$ cat config.mk
export PLATFORM = asap7
export DESIGN_NAME = avst_pkt_gen
export DESIGN_NICKNAME = d
export VERILOG_FILES = /design/src/rtl/avst_pkt_gen_pkg.sv /design/src/rtl/avst_pkt_gen_beat_fmt.sv /design/src/rtl/avst_pkt_gen.sv
export SDC_FILE = /design/constraint.sdc
export NUM_CORES = 1
export LEC_CHECK = 0
export ABC_CLOCK_PERIOD_IN_PS = 490
export BUFFER_PORTS_ARGS = -buffer_cell BUFx2_ASAP7_75t_R
export CAP_MARGIN = 20
export CORE_MARGIN = 0.75
export CORE_UTILIZATION = 57
export CORNER = TC
export DETAILED_ROUTE_END_ITERATION = 10
export GPL_TIMING_DRIVEN = 0
export PLACE_DENSITY_LB_ADDON = 0.3
export SETUP_SLACK_MARGIN = 5.0
export SLEW_MARGIN = 20
export SYNTH_ARGS = -nofsm -noshare
export SYNTH_HDL_FRONTEND = slang
export SYNTH_SLANG_ARGS = --single-unit
$ cat constraint.sdc
# times in ps, capacitances in fF
create_clock -name clk -period 490 [get_ports clk]
set_input_delay 73.5 -clock clk [delete_from_list [all_inputs] [get_ports clk]]
set_output_delay 73.5 -clock clk [all_outputs]
set_load 0.5 [all_outputs]
$ cat src/rtl/avst_pkt_gen_pkg.sv
`default_nettype none
// ============================================================================
// Module   : avst_pkt_gen_pkg
// Brief    : Shared constants, FSM state encoding and beat record for
//            the Avalon-ST packet generator.
// Revision : 1.0
// ============================================================================
package avst_pkt_gen_pkg;

    localparam int c_SYMBOLS = 64;
    localparam int c_SYM_W   = 8;
    localparam int c_DATA_W  = c_SYMBOLS * c_SYM_W;
    localparam int c_EMPTY_W = 6;
    localparam int c_LEN_W   = 16;

    typedef enum logic [0:0] {
        ST_IDLE = 1'b0,
        ST_SEND = 1'b1
    } state_t;

    typedef struct packed {
        logic                 sop;
        logic                 eop;
        logic [c_EMPTY_W-1:0] empty;
        logic                 error;
        logic [c_DATA_W-1:0]  data;
    } beat_t;

endpackage : avst_pkt_gen_pkg
`default_nettype wire

$ cat src/rtl/avst_pkt_gen_beat_fmt.sv
`default_nettype none
// ============================================================================
// Module   : avst_pkt_gen_beat_fmt
// Brief    : Combinational beat formatter: incrementing-byte payload from
//            (base, rem), plus end-of-packet flag and empty count.
// Revision : 1.0
// ============================================================================
module avst_pkt_gen_beat_fmt
    import avst_pkt_gen_pkg::*;
(
    input  logic [c_SYM_W-1:0]   i_base,
    input  logic [c_LEN_W:0]     i_rem,
    output logic [c_DATA_W-1:0]  o_data,
    output logic                 o_eop,
    output logic [c_EMPTY_W-1:0] o_empty
);

    // Symbol 0 sits in the most significant byte; symbols past the end are zero.
    for (genvar gi = 0; gi < c_SYMBOLS; gi++) begin : g_sym
        localparam logic [c_LEN_W:0]   c_IDX = (c_LEN_W + 1)'(gi);
        localparam logic [c_SYM_W-1:0] c_OFF = c_SYM_W'(gi);
        assign o_data[c_DATA_W-1-gi*c_SYM_W -: c_SYM_W] =
            (i_rem > c_IDX) ? (i_base + c_OFF) : '0;
    end

    assign o_eop = (i_rem <= (c_LEN_W + 1)'(c_SYMBOLS));

    // 64 - rem modulo 64 is exactly the negated low bits; rem == 64 yields 0.
    assign o_empty = o_eop ? (c_EMPTY_W'(0) - i_rem[c_EMPTY_W-1:0]) : '0;

endmodule : avst_pkt_gen_beat_fmt
`default_nettype wire

$ cat src/rtl/avst_pkt_gen.sv
`default_nettype none
// ============================================================================
// Module   : avst_pkt_gen
// Brief    : Avalon-ST packet source. One command per packet, SOP/EOP/empty
//            framed beats of incrementing bytes under ready/valid backpressure.
//            Optional macro AVST_PKT_GEN_ERR_INJ_EN drives out_error on EOP.
// Revision : 1.0
// ============================================================================
module avst_pkt_gen
    import avst_pkt_gen_pkg::*;
#(
    parameter int SYMBOLS_PER_BEAT = 64,
    parameter int BITS_PER_SYMBOL  = 8,
    parameter int EMPTY_WIDTH      = 6,
    parameter int LEN_WIDTH        = 16
) (
    input  logic                                    clk,
    input  logic                                    reset,
    input  logic                                    cmd_valid,
    output logic                                    cmd_ready,
    input  logic [LEN_WIDTH-1:0]                    cmd_len,
    input  logic [7:0]                              cmd_seed,
    input  logic                                    cmd_err,
    input  logic                                    out_ready,
    output logic                                    out_valid,
    output logic                                    out_startofpacket,
    output logic                                    out_endofpacket,
    output logic [EMPTY_WIDTH-1:0]                  out_empty,
    output logic                                    out_error,
    output logic [SYMBOLS_PER_BEAT*BITS_PER_SYMBOL-1:0] out_data,
    output logic                                    busy,
    output logic [31:0]                             pkt_count
);

    state_t              r_state;
    state_t              w_state_nxt;
    logic                r_cmd_ready;
    logic                r_valid;
    beat_t               r_beat;
    logic [c_LEN_W:0]    r_rem;
    logic [c_SYM_W-1:0]  r_base;
    logic [31:0]         r_pkt_count;

    logic                w_cmd_fire;
    logic                w_start;
    logic                w_accept;
    logic                w_adv;
    logic                w_last;
    logic [c_SYM_W-1:0]  w_fmt_base;
    logic [c_LEN_W:0]    w_fmt_rem;
    logic [c_DATA_W-1:0] w_fmt_data;
    logic                w_fmt_eop;
    logic [c_EMPTY_W-1:0] w_fmt_empty;
    logic                w_beat_err;

    // State register
    always_ff @(posedge clk) begin
        if (reset) begin
            r_state <= ST_IDLE;
        end else begin
            r_state <= w_state_nxt;
        end
    end

    // Next-state logic
    always_comb begin
        w_state_nxt = r_state;
        case (r_state)
            ST_IDLE: if (w_start) w_state_nxt = ST_SEND;
            ST_SEND: if (w_last)  w_state_nxt = ST_IDLE;
            default: w_state_nxt = ST_IDLE;
        endcase
    end

    // Handshake strobes and formatter operand select. In IDLE the first beat
    // is built straight from the command; in SEND the following beat is built
    // one beat ahead so an accept never leaves a bubble.
    always_comb begin
        w_cmd_fire = r_cmd_ready & cmd_valid;
        w_start    = w_cmd_fire & (cmd_len != '0);
        w_accept   = r_valid & out_ready;
        w_adv      = w_accept & ~r_beat.eop;
        w_last     = w_accept & r_beat.eop;
        if (r_state == ST_IDLE) begin
            w_fmt_base = cmd_seed;
            w_fmt_rem  = {1'b0, cmd_len};
        end else begin
            w_fmt_base = r_base + c_SYM_W'(c_SYMBOLS);
            w_fmt_rem  = r_rem - (c_LEN_W + 1)'(c_SYMBOLS);
        end
    end

    avst_pkt_gen_beat_fmt u_beat_fmt (
        .i_base  (w_fmt_base),
        .i_rem   (w_fmt_rem),
        .o_data  (w_fmt_data),
        .o_eop   (w_fmt_eop),
        .o_empty (w_fmt_empty)
    );

`ifdef AVST_PKT_GEN_ERR_INJ_EN
    logic r_err;

    always_ff @(posedge clk) begin
        if (reset) begin
            r_err <= 1'b0;
        end else if (w_start) begin
            r_err <= cmd_err;
        end
    end

    assign w_beat_err = w_fmt_eop & ((r_state == ST_IDLE) ? cmd_err : r_err);
`else
    logic w_unused_cmd_err;
    assign w_unused_cmd_err = cmd_err;
    assign w_beat_err       = 1'b0;
`endif

    // Output register and packet bookkeeping
    always_ff @(posedge clk) begin
        if (reset) begin
            r_cmd_ready <= 1'b0;
            r_valid     <= 1'b0;
            r_beat      <= '0;
            r_rem       <= '0;
            r_base      <= '0;
            r_pkt_count <= '0;
        end else begin
            r_cmd_ready <= (w_state_nxt == ST_IDLE);
            if (w_start || w_adv) begin
                r_valid <= 1'b1;
                r_rem   <= w_fmt_rem;
                r_base  <= w_fmt_base;
                r_beat  <= '{sop:   w_start,
                             eop:   w_fmt_eop,
                             empty: w_fmt_empty,
                             error: w_beat_err,
                             data:  w_fmt_data};
            end else if (w_last) begin
                r_valid     <= 1'b0;
                r_beat      <= '0;
                r_pkt_count <= r_pkt_count + 32'd1;
            end
        end
    end

    assign cmd_ready         = r_cmd_ready;
    assign out_valid         = r_valid;
    assign out_startofpacket = r_beat.sop;
    assign out_endofpacket   = r_beat.eop;
    assign out_empty         = r_beat.empty;
    assign out_error         = r_beat.error;
    assign out_data          = r_beat.data;
    assign busy              = (r_state == ST_SEND);
    assign pkt_count         = r_pkt_count;

endmodule : avst_pkt_gen
`default_nettype wire

==> impl_metrics.env, run 1 <==
export IMPL_hold_path_class="in -> reg"
export IMPL_nNetsFinal=3707
export IMPL_final_critical_period_ps=472
export IMPL_cts_hold_fix_buffers=0
export IMPL_slowest_stage="OR4x1_ASAP7_75t_R"
export IMPL_detailroute_wirelength_m4_um=2920
export IMPL_critPathCaptureType="flip-flop"
export IMPL_cpMostUsedCell="BUFx3_ASAP7_75t_R"
export IMPL_regArea_um2=169
export IMPL_timing_worst_setup_path_type="reg -> reg"
export IMPL_worst_r2r_setup_slack_ps=18
export IMPL_cell_taking_the_most_area_after_synthesis="DFFHQNx1_ASAP7_75t_R"
export IMPL_critical_path_top_delay_family="buffers and inverters"
export IMPL_post_cts_resize_count=0
export IMPL_status="complete, no violations"
export IMPL_drt_wl_total_um=14500
export IMPL_drt_vias_per_instance=8.76
export IMPL_dr_wl_m3_um=6420
export IMPL_inserted_clock_buffers=30
export IMPL_syn2layout_area_growth_pct=15.9
export IMPL_finalHoldViolations=0
export IMPL_critical_path_n_buffers_inverters=5
export IMPL_crit_required_ps=587
export IMPL_insertion_delay_to_the_later_sink_of_the_worst_skew_pair_ps=107
export IMPL_arrival_time_at_the_worst_endpoint_ps=569
export IMPL_crit_fanout=10
export IMPL_top_level_ports=585
export IMPL_ys_warnings_count=1
export IMPL_cp_cell_sequence="BUFx4f, BUFx4f, BUFx3, AOI221x1, OR5x1, BUFx3, BUFx3, OR4x1, AO32x1"
export IMPL_finalMaxSlewViolations=0
export IMPL_h_tree_level_count=1
export IMPL_num_rows=98
export IMPL_detailedRoute_firstIterationViolations=1029
export IMPL_post_synth_instance_area_um2=402
export IMPL_grt_first_pass_wirelength_um=19600
export IMPL_grt_start_max_net_pins=28
export IMPL_fmax_mhz=2120
export IMPL_post_cts_repair_setup_buffers=0
export IMPL_firstDrtPassIters=5
export IMPL_synthTopCellsByArea="DFFHQNx1_ASAP7_75t_R (42%), OAI22x1_ASAP7_75t_R (9.5%), INVx1_ASAP7_75t_R (6.3%), XNOR2x2_ASAP7_75t_R (5.1%), AO32x1_ASAP7_75t_R (5.1%)"
export IMPL_unrepaired_setup_endpoints_after_global_routing="false"
export IMPL_floorplan_die_height_um=28.1
export IMPL_max_capacitance_violation_count=0
export IMPL_antenna_cells=0
export IMPL_synth_area_per_cell_um2=0.131
export IMPL_synth_main_ff_cell="DFFHQNx1_ASAP7_75t_R"
export IMPL_detail_route_antenna_nets=0
export IMPL_synth_async_reset_ratio_pct=0
export IMPL_dp_hpwl_um=11400
export IMPL_timing_critical_path_from_type="flip-flop"
export IMPL_layout_core_utilization_pct=66.4
export IMPL_fp_coreArea_um2=702
export IMPL_detail_route_wl_per_cell_um=3.67
export IMPL_tritoncts_clock_tree="built"
export IMPL_post_synth_most_frequent_cells="INVx1_ASAP7_75t_R (583), DFFHQNx1_ASAP7_75t_R (580), OAI22x1_ASAP7_75t_R (261), BUFx2_ASAP7_75t_R (223), AO32x1_ASAP7_75t_R (174)"
export IMPL_final_critical_path_setup_slack_ps=18.2
export IMPL_groute_usage_overall_pct=21.0
export IMPL_place_worst_setup_slack_ps=31.1
export IMPL_final_layout_size_suffix_gt1_share_pct=37.6
export IMPL_ys_types=44
export IMPL_synth_seq_area_share_pct=42.1
export IMPL_die_w_um=28.1
export IMPL_synth_most_common_cell="INVx1_ASAP7_75t_R"
export IMPL_nFillCells=3765
export IMPL_globalRoute_totalOverflow=0
export IMPL_setup_viol=0
export IMPL_clk_pin_slew_worst_paths_ps=20
export IMPL_cts_buffer_depth=3
export IMPL_finClkSkew_ps=12.6
export IMPL_synth_cells=3064
export IMPL_post_route_period_util_pct=96.3
export IMPL_tns_ps=0
export IMPL_drt_m2_wl_um=4180
export IMPL_start_util_pct=57.3
export IMPL_first_global_vias=28777
export IMPL_num_vias=34590
export IMPL_number_of_sinks_on_the_clock_net=580
export IMPL_ys_ff_latch=580
export IMPL_worst_slew_pin_transition_ps=151
export IMPL_drc_errors=0
export IMPL_yosys_area_top_type_share_pct=42.1
export IMPL_vdd_ir_drop_worst_mv=5.18
export IMPL_cts_root_buffer="BUFx8_ASAP7_75t_R"
export IMPL_routabilityCongestion=0.688
export IMPL_synth_fp_nets=3093
export IMPL_powerDensity_mw_per_mm2=7890
export IMPL_io_buffer_count=582
export IMPL_floorplan_die_area_um2=787
export IMPL_max_slew_margin_rel_pct=52.7
export IMPL_slowest_delay_ps=71
export IMPL_power_static_leakage_nw=425
export IMPL_multiInputGateArea_um2=189
[metal layers]
| metal | share of wire, % | global-route usage (%) | vias up |
|---|---|---|---|
| M7 | 0.23 | 0.381 | - |
| M4 | 20 | 11.5 | 812 |
| M2 | 29 | 44.2 | 18131 |
| M6 | 0.34 | 0.370 | 9 |
| M5 | 5.9 | 7.12 | 40 |
| M3 | 44 | 40.2 | 4067 |
| M1 | - | - | 11531 |
[tightest hold or removal path: stages]
cell                 delay (ps)
BUFx2_ASAP7_75t_R            23
AO21x1_ASAP7_75t_R           23
OAI22x1_ASAP7_75t_R          10
[layout by cell type (no fill, tap or decap), types with 57 or more instances in the layout]
master,synthesis,final
AOI21x1_ASAP7_75t_R,57,57
NOR2x1_ASAP7_75t_R,76,76
AO32x1_ASAP7_75t_R,174,174
OR3x1_ASAP7_75t_R,124,124
AO21x1_ASAP7_75t_R,95,95
BUFx2_ASAP7_75t_R,223,807
DFFHQNx1_ASAP7_75t_R,580,580
AND2x2_ASAP7_75t_R,163,163
INVx1_ASAP7_75t_R,583,583
XNOR2x2_ASAP7_75t_R,128,128
NAND2x1_ASAP7_75t_R,122,122
OR2x2_ASAP7_75t_R,77,77
AND3x1_ASAP7_75t_R,63,63
OAI22x1_ASAP7_75t_R,261,261
[power breakdown]
| group | switching [mW] | internal [mW] | leakage (nW) |
|---|---|---|---|
| Sequential | 0.0704 | 1.59 | 129 |
| Combinational | 0.531 | 0.405 | 275 |
| Clock | 0.523 | 0.557 | 21.1 |
| Total | 1.12 | 2.55 | 425 |
[metrics by stage]
stage / instances / instance area (um^2) / hold slack (ps) / total power, mW
floorplan: 3064 / 402 / 50.1 / 2.34
global placement: 3892 / 451 / 51.4 / 2.62
detailed placement: 3892 / 451 / 51.9 / 2.62
CTS: 3947 / 466 / 8.54 / 3.64
global route: 3947 / 466 / 7.86 / 3.72
finish: 3947 / 466 / 11.2 / 3.67
[path summary, 6_finish.rpt]
kind / from / endpoint / cells past startpoint
min reg2reg: out_data[166] / out_data[166] / 1
max reg2reg: busy / out_data[216] / 9
max: busy / out_data[216] / 9
min: reset / out_data[146] / 3
[logic make-up after synthesis]
group                  share of synthesized area [%]
AO/OA/AOI/OAI                                   23.9
buffers and inverters                           11.0
other                                         0.0109
XOR/XNOR                                        6.33
AND/OR/NAND/NOR                                 16.8
flip-flops                                      42.1
[flip-flops by register name, summed over array words and instances, names as in the netlist]
register           cells
busy                   1
cmd_ready              1
out_data             512
out_empty              6
out_endofpacket        1
out_startofpacket      1
out_valid              1
pkt_count             32
r_base                 8
r_rem                 17
[cell type report]
| type | count | area share (%) |
|---|---|---|
| inverters | 583 | 5.48 |
| clock inverters | 12 | 0.344 |
| multi-input cells | 1657 | 40.5 |
| clock buffers | 43 | 2.69 |
| well taps | 246 | 1.54 |
| tie cells | 1 | 0.00939 |
| plain buffers | 243 | 3.98 |
| flip-flops and latches | 580 | 36.3 |
| repair buffers | 582 | 9.11 |
Note: power is estimated with default switching activity, not from simulation.
==> inputs of run 2 (changes only) <==
--- a/config.mk
+++ b/config.mk
@@ -9,5 +9,4 @@
 export BUFFER_PORTS_ARGS = -buffer_cell BUFx2_ASAP7_75t_R
 export CAP_MARGIN = 20
-export CORE_MARGIN = 0.75
 export CORE_UTILIZATION = 57
 export CORNER = TC
==> constraint.sdc (replaced) <==
# times in ps, capacitances in fF
create_clock -name clk -period 490 [get_ports clk]
set_input_delay 73.5 -clock clk [delete_from_list [all_inputs] [get_ports clk]]
set_output_delay 73.5 -clock clk [all_outputs]
set_load 10 [all_outputs]
==> impl_metrics.env, run 2 (synthesis results as in run 1) <==
export IMPL_worstHoldStart="reset"
export IMPL_number_of_sinks_on_the_clock_net=580
export IMPL_max_capacitance_violation_count=0
export IMPL_fp_coreArea_um2=702
export IMPL_inserted_clock_buffers=30
export IMPL_detailedRoute_firstIterationViolations=911
export IMPL_grt_start_max_net_pins=25
export IMPL_dpl_instance_area_um2=451
export IMPL_drt_m2_wl_um=4240
export IMPL_fmax_mhz=2100
export IMPL_drt_wl_total_um=14600
export IMPL_finalInstanceArea_um2=464
export IMPL_final_critical_path_setup_slack_ps=14.1
export IMPL_powerDensity_mw_per_mm2=8670
export IMPL_power_static_leakage_nw=423
export IMPL_regArea_um2=169
export IMPL_io_buffer_count=582
export IMPL_finClkSkew_ps=12.8
export IMPL_drt_vias_per_instance=8.75
export IMPL_post_cts_repair_setup_buffers=0
export IMPL_rr_startpoint="busy"
export IMPL_post_route_period_util_pct=97.1
export IMPL_drc_errors=0
export IMPL_insertion_delay_to_the_later_sink_of_the_worst_skew_pair_ps=108
export IMPL_syn2layout_area_growth_pct=15.5
export IMPL_clk_pin_slew_worst_paths_ps=20
export IMPL_crit_required_ps=585
export IMPL_largest_register_ffs=512
export IMPL_groute_usage_overall_pct=20.4
export IMPL_finalHoldViolations=0
export IMPL_post_cts_resize_count=0
export IMPL_setup_viol=0
export IMPL_top_level_ports=585
export IMPL_num_rows=98
export IMPL_multiInputGateArea_um2=189
export IMPL_firstDrtPassIters=5
export IMPL_max_slew_margin_rel_pct=52.2
export IMPL_first_global_vias=28436
export IMPL_layout_core_utilization_pct=66.2
export IMPL_floorplan_die_height_um=28.6
export IMPL_hold_path_class="in -> reg"
export IMPL_worst_slew_pin_transition_ps=153
export IMPL_status="complete, no violations"
export IMPL_arrival_time_at_the_worst_endpoint_ps=571
export IMPL_tns_ps=0
export IMPL_num_vias=34546
export IMPL_detail_route_wl_per_cell_um=3.70
export IMPL_timing_critical_path_from_type="flip-flop"
export IMPL_crit_fanout=10
export IMPL_tritoncts_clock_tree="built"
export IMPL_h_tree_level_count=1
export IMPL_unrepaired_setup_endpoints_after_global_routing="false"
export IMPL_final_layout_size_suffix_gt1_share_pct=37.6
export IMPL_worst_r2r_setup_slack_ps=14
export IMPL_layout_cells_most_common_list="BUFx2_ASAP7_75t_R (812), INVx1_ASAP7_75t_R (583), DFFHQNx1_ASAP7_75t_R (580)"
export IMPL_dr_wl_m3_um=6550
export IMPL_vdd_ir_drop_worst_mv=4.98
export IMPL_place_worst_setup_slack_ps=29.4
export IMPL_dp_hpwl_um=11500
export IMPL_nNetsFinal=3707
export IMPL_critPathCaptureType="flip-flop"
export IMPL_die_w_um=28.6
export IMPL_whs_endpoint="out_data[146]"
export IMPL_antenna_cells=0
export IMPL_globalRoute_totalOverflow=0
export IMPL_floorplan_die_area_um2=815
export IMPL_cts_buffer_depth=3
export IMPL_nFillCells=3850
export IMPL_final_critical_period_ps=476
export IMPL_detail_route_antenna_nets=0
export IMPL_grt_first_pass_wirelength_um=19700
export IMPL_start_util_pct=57.3
export IMPL_detailroute_wirelength_m4_um=2890
export IMPL_finalMaxSlewViolations=0
export IMPL_r2r_end="out_data[221]"
export IMPL_cts_hold_fix_buffers=0
export IMPL_cts_root_buffer="BUFx8_ASAP7_75t_R"
export IMPL_timing_worst_setup_path_type="reg -> reg"
export IMPL_routabilityCongestion=0.718
export IMPL_commonest_non_fill_non_tap_cell_in_the_layout="BUFx2_ASAP7_75t_R"
export IMPL_worstRegToRegCells=9
export IMPL_whs_path_depth=3
==> run 2: cell count changes in the layout (fill, tap and decap cells not counted), sizes merged <==
cell     change
BUF          +5
CKINVDC      -1
INV          -5
==> run 2: power breakdown <==
| part | leakage (nW) | switching [mW] | internal [mW] | total (mW) |
|---|---|---|---|---|
| Combinational | 275 | 0.934 | 0.411 | 1.35 |
| Clock | 19.2 | 0.503 | 0.519 | 1.02 |
| Sequential | 129 | 0.0698 | 1.59 | 1.66 |
==> run 2: layout make-up <==
class | instances | area share, %
Sequential cell | 580 | 36.4
Inverter | 583 | 5.49
Clock inverter | 6 | 0.160
Multi-Input combinational cell | 1657 | 40.6
Tap cell | 246 | 1.54
Buffer | 243 | 3.99
Clock buffer | 48 | 2.60
Tie cell | 1 | 0.00942
Timing Repair Buffer | 582 | 9.14
==> run 2: worst max path at each step <==
stage / depth (start not counted) / endpoint / slack (ps) / startpoint
CTS: 9 / out_data[221] / 35 / busy
finish: 9 / out_data[221] / 14 / busy
global placement: 10 / out_data[472] / 29 / cmd_len[1]
floorplan: 9 / pkt_count[9] / 93 / cmd_len[5]
global route: 9 / out_data[221] / 13 / busy
detailed placement: 10 / out_data[472] / 29 / cmd_len[1]
==> run 2: metrics by stage <==
stage | hold slack (ps) | std cells | power [mW]
final | 8.69 | 3946 | 4.02
after global routing | 6.35 | 3946 | 4.07
after CTS | 6.69 | 3946 | 3.99
after detailed placement | 51.7 | 3892 | 3.03
after global placement | 51.3 | 3892 | 3.02
after floorplan | 50.1 | 3064 | 2.74
==> run 2: routing by layer <==
| metal | track usage [%] | vias to the layer above | share of wire [%] |
|---|---|---|---|
| M7 | 0.415 | - | 0.27 |
| M6 | 0.203 | 12 | 0.40 |
| M5 | 6.61 | 41 | 5.7 |
| M4 | 11.2 | 753 | 20 |
| M3 | 39.3 | 3981 | 45 |
| M2 | 42.9 | 18226 | 29 |
| M1 | - | 11533 | - |
==> run 2: critical path, stage by stage (launching register included) <==
cell and delay [ps]:
DFFHQNx1_ASAP7_75t_R 59, BUFx4f_ASAP7_75t_R 31, BUFx4f_ASAP7_75t_R 34, BUFx3_ASAP7_75t_R 37, AOI221x1_ASAP7_75t_R 33, OR5x1_ASAP7_75t_R 67, BUFx3_ASAP7_75t_R 36, BUFx3_ASAP7_75t_R 30
OR4x1_ASAP7_75t_R 74, AO32x1_ASAP7_75t_R 50
==> inputs of run 3 (changes only) <==
ABC_AREA = 1   (was default)
CORE_UTILIZATION = 58   (was 57)
==> impl_metrics.env, run 3 <==
export IMPL_post_route_period_util_pct=101
export IMPL_start_util_pct=58.5
export IMPL_grt_first_pass_wirelength_um=21400
export IMPL_commonest_non_fill_non_tap_cell_in_the_layout="BUFx2_ASAP7_75t_R"
export IMPL_fp_coreArea_um2=808
export IMPL_cts_buffer_depth=3
export IMPL_die_w_um=30.6
export IMPL_timing_worst_setup_path_type="reg -> reg"
export IMPL_detail_route_antenna_nets=0
export IMPL_dpl_instance_area_um2=523
export IMPL_final_critical_path_setup_slack_ps=-4.84
export IMPL_synth_area_per_cell_um2=0.119
export IMPL_critPathCaptureType="flip-flop"
export IMPL_hold_path_class="in -> reg"
export IMPL_status="finished, violations left"
export IMPL_detail_route_wl_per_cell_um=3.21
export IMPL_worstHoldStart="cmd_len[12]"
export IMPL_r2r_end="out_data[170]"
export IMPL_syn2layout_area_growth_pct=14.1
export IMPL_critical_path_top_delay_family="simple AND/OR/NAND/NOR gates"
export IMPL_synth_async_reset_ratio_pct=0
export IMPL_largest_register_ffs=512
export IMPL_setup_viol=1
export IMPL_final_layout_size_suffix_gt1_share_pct=30.2
export IMPL_synth_most_common_cell="INVx1_ASAP7_75t_R"
export IMPL_power_clock_fraction_pct=25.5
export IMPL_max_capacitance_violation_count=0
export IMPL_groute_usage_overall_pct=19.5
export IMPL_power_switching_share_pct=38.8
export IMPL_firstDrtPassIters=5
export IMPL_h_tree_level_count=1
export IMPL_worstRegToRegCells=10
export IMPL_layout_cells_most_common_list="BUFx2_ASAP7_75t_R (778), INVx1_ASAP7_75t_R (694), NAND2x1_ASAP7_75t_R (686)"
export IMPL_cell_taking_the_most_area_after_synthesis="DFFHQNx1_ASAP7_75t_R"
export IMPL_fmax_mhz=2020
export IMPL_ys_warnings_count=1
export IMPL_first_global_vias=32487
export IMPL_drc_errors=0
export IMPL_rr_startpoint="busy"
export IMPL_drt_wl_total_um=15700
export IMPL_whs_path_depth=4
export IMPL_finalHoldViolations=0
export IMPL_nNetsFinal=4622
export IMPL_synth_fp_nets=3987
export IMPL_pwr_share_comb_pct=35.8
export IMPL_max_slew_margin_rel_pct=34.6
export IMPL_nFillCells=4452
export IMPL_worst_slew_pin_transition_ps=209
export IMPL_drt_vias_per_instance=7.82
export IMPL_floorplan_die_height_um=30.6
export IMPL_top_level_ports=585
export IMPL_slowest_stage="NOR2x1_ASAP7_75t_R"
export IMPL_synth_seq_area_share_pct=35.8
export IMPL_final_critical_period_ps=495
export IMPL_grt_start_max_net_pins=25
export IMPL_path_depth=10
export IMPL_floorplan_die_area_um2=934
export IMPL_cts_root_buffer="BUFx8_ASAP7_75t_R"
export IMPL_insertion_delay_to_the_later_sink_of_the_worst_skew_pair_ps=110
export IMPL_whs_endpoint="r_rem[12]"
export IMPL_finalInstanceArea_um2=540
export IMPL_total_internal_power_mw=2.53
export IMPL_violations_in_the_final_reports="setup timing"
export IMPL_clk_pin_slew_worst_paths_ps=20
export IMPL_crit_required_ps=584
export IMPL_place_worst_setup_slack_ps=-45.1
export IMPL_inserted_clock_buffers=31
export IMPL_arrival_time_at_the_worst_endpoint_ps=589
export IMPL_ys_types=36
export IMPL_finalMaxSlewViolations=0
export IMPL_yosys_area_top_type_share_pct=35.8
export IMPL_power_share_sequential_pct=38.7
export IMPL_number_of_sinks_on_the_clock_net=580
export IMPL_crit_fanout=10
export IMPL_cpMostUsedCell="NOR2x1_ASAP7_75t_R"
export IMPL_antenna_cells=0
export IMPL_finClkSkew_ps=14.6
export IMPL_ys_ff_latch=580
export IMPL_unrepaired_setup_endpoints_after_global_routing="true"
export IMPL_synthTopCellsByArea="DFFHQNx1_ASAP7_75t_R (36%), NAND2x1_ASAP7_75t_R (13%), AOI21x1_ASAP7_75t_R (11%), INVx1_ASAP7_75t_R (6.4%), NOR2x1_ASAP7_75t_R (5.0%)"
export IMPL_synth_cells=3958
export IMPL_totalPowerFinal_mw=4.14
export IMPL_powerDensity_mw_per_mm2=7670
export IMPL_post_synth_most_frequent_cells="INVx1_ASAP7_75t_R (695), NAND2x1_ASAP7_75t_R (687), DFFHQNx1_ASAP7_75t_R (580), AOI21x1_ASAP7_75t_R (443), NOR2x1_ASAP7_75t_R (273)"
export IMPL_dr_wl_m3_um=7080
export IMPL_worst_r2r_setup_slack_ps=-5
export IMPL_worst_setup_path_startpoint="busy"
export IMPL_routabilityCongestion=0.705
export IMPL_detailedRoute_firstIterationViolations=764
export IMPL_drt_m2_wl_um=4810
export IMPL_detailroute_wirelength_m4_um=2850
export IMPL_num_vias=38191
export IMPL_cp_cell_sequence="BUFx6f, BUFx3, OA21x2, BUFx2, AND2x2, NOR2x1, INVx1, NOR2x1, NAND3x1, AOI21x1"
export IMPL_switchingPower_mw=1.61
export IMPL_tritoncts_clock_tree="built"
export IMPL_post_synth_instance_area_um2=473
export IMPL_io_buffer_count=582
export IMPL_dp_hpwl_um=12400
export IMPL_num_rows=105
export IMPL_timing_critical_path_from_type="flip-flop"
export IMPL_critical_path_n_buffers_inverters=4
export IMPL_vdd_ir_drop_worst_mv=4.76
export IMPL_power_static_leakage_nw=491
export IMPL_slowest_delay_ps=59
export IMPL_globalRoute_totalOverflow=0
export IMPL_synth_main_ff_cell="DFFHQNx1_ASAP7_75t_R"
run 3: final cells by class:
type | instances | area [um^2] | area share (%)
sequential | 580 | 169 | 31.4
multi-input combinational | 2452 | 256 | 47.5
tap | 263 | 7.67 | 1.42
inverter | 703 | 30.9 | 5.73
clock buffer | 46 | 12.3 | 2.28
tie | 1 | 0.0437 | 0.00811
timing repair buffer | 601 | 44.4 | 8.23
buffer | 223 | 17.7 | 3.27
clock inverter | 12 | 1.09 | 0.203
run 3: worst max path at each step:
stage,to,slack (ps)
after floorplan,out_data[197],65
after global placement,out_data[282],-42
after detailed placement,out_data[410],-45
after CTS,out_data[37],5
after global routing,out_data[170],0.3
final,out_data[170],-5
run 3: cells by family (layout without fill, tap and decap cells):
logic type             after synthesis  in the layout  synth area share (%)
buffers and inverters              926           1585                  10.3
XOR/XNOR                            93             93                  3.15
AND/OR/NAND/NOR                   1482           1483                  30.2
AO/OA/AOI/OAI                      876            876                  20.6
flip-flops                         580            580                  35.8
other                                1              1               0.00925
run 3: power by group through the flow:
stage / registers (mW) / clock network [mW] / logic, mW
floorplan: 1.65 / 0 / 1.16
global placement: 1.65 / 0 / 1.44
detailed placement: 1.66 / 0 / 1.45
CTS: 1.61 / 1.05 / 1.46
global route: 1.61 / 1.09 / 1.51
finish: 1.60 / 1.06 / 1.48
run 3: worst register-to-register path, stage delays in order (launching register included):
cell                  delay (ps)
DFFHQNx1_ASAP7_75t_R          57
BUFx6f_ASAP7_75t_R            25
BUFx3_ASAP7_75t_R             37
OA21x2_ASAP7_75t_R            42
BUFx2_ASAP7_75t_R             49
AND2x2_ASAP7_75t_R            46
NOR2x1_ASAP7_75t_R            48
INVx1_ASAP7_75t_R             52
NOR2x1_ASAP7_75t_R            60
NAND3x1_ASAP7_75t_R           49
AOI21x1_ASAP7_75t_R           16
run 3: metal layers:
layer / global-route usage (%) / up-vias / part of all wire, %
M7: 0.287 / - / 0.17
M6: 0.201 / 9 / 0.22
M5: 6.06 / 30 / 5.6
M4: 10.5 / 748 / 18
M3: 37.8 / 3714 / 45
M2: 41.0 / 20248 / 31
M1: - / 13442 / -
run 3: per-stage QoR:
| step | setup TNS [ps] | utilization (%) | hold slack, ps | cells |
|---|---|---|---|---|
| after CTS | 0 | 66.6 | 8.74 | 4872 |
| after detailed placement | -651 | 64.7 | 56.0 | 4803 |
| after global placement | -617 | 64.7 | 56.1 | 4803 |
| final | -4.84 | 66.8 | 13.9 | 4881 |
| after floorplan | 0 | - | 53.4 | 3958 |
| after global routing | 0 | 66.8 | 8.54 | 4881 |
run 3: timing repair:
item / in CTS / in global routing
setup buffers: 9 / 9
resized for setup: 10 / 10
setup endpoints to repair: 64 / 91
hold buffers: 1 / 0
pin swaps: 3 / 4
endpoints found under the hold margin: 1 / 0
cloned: 1 / 0
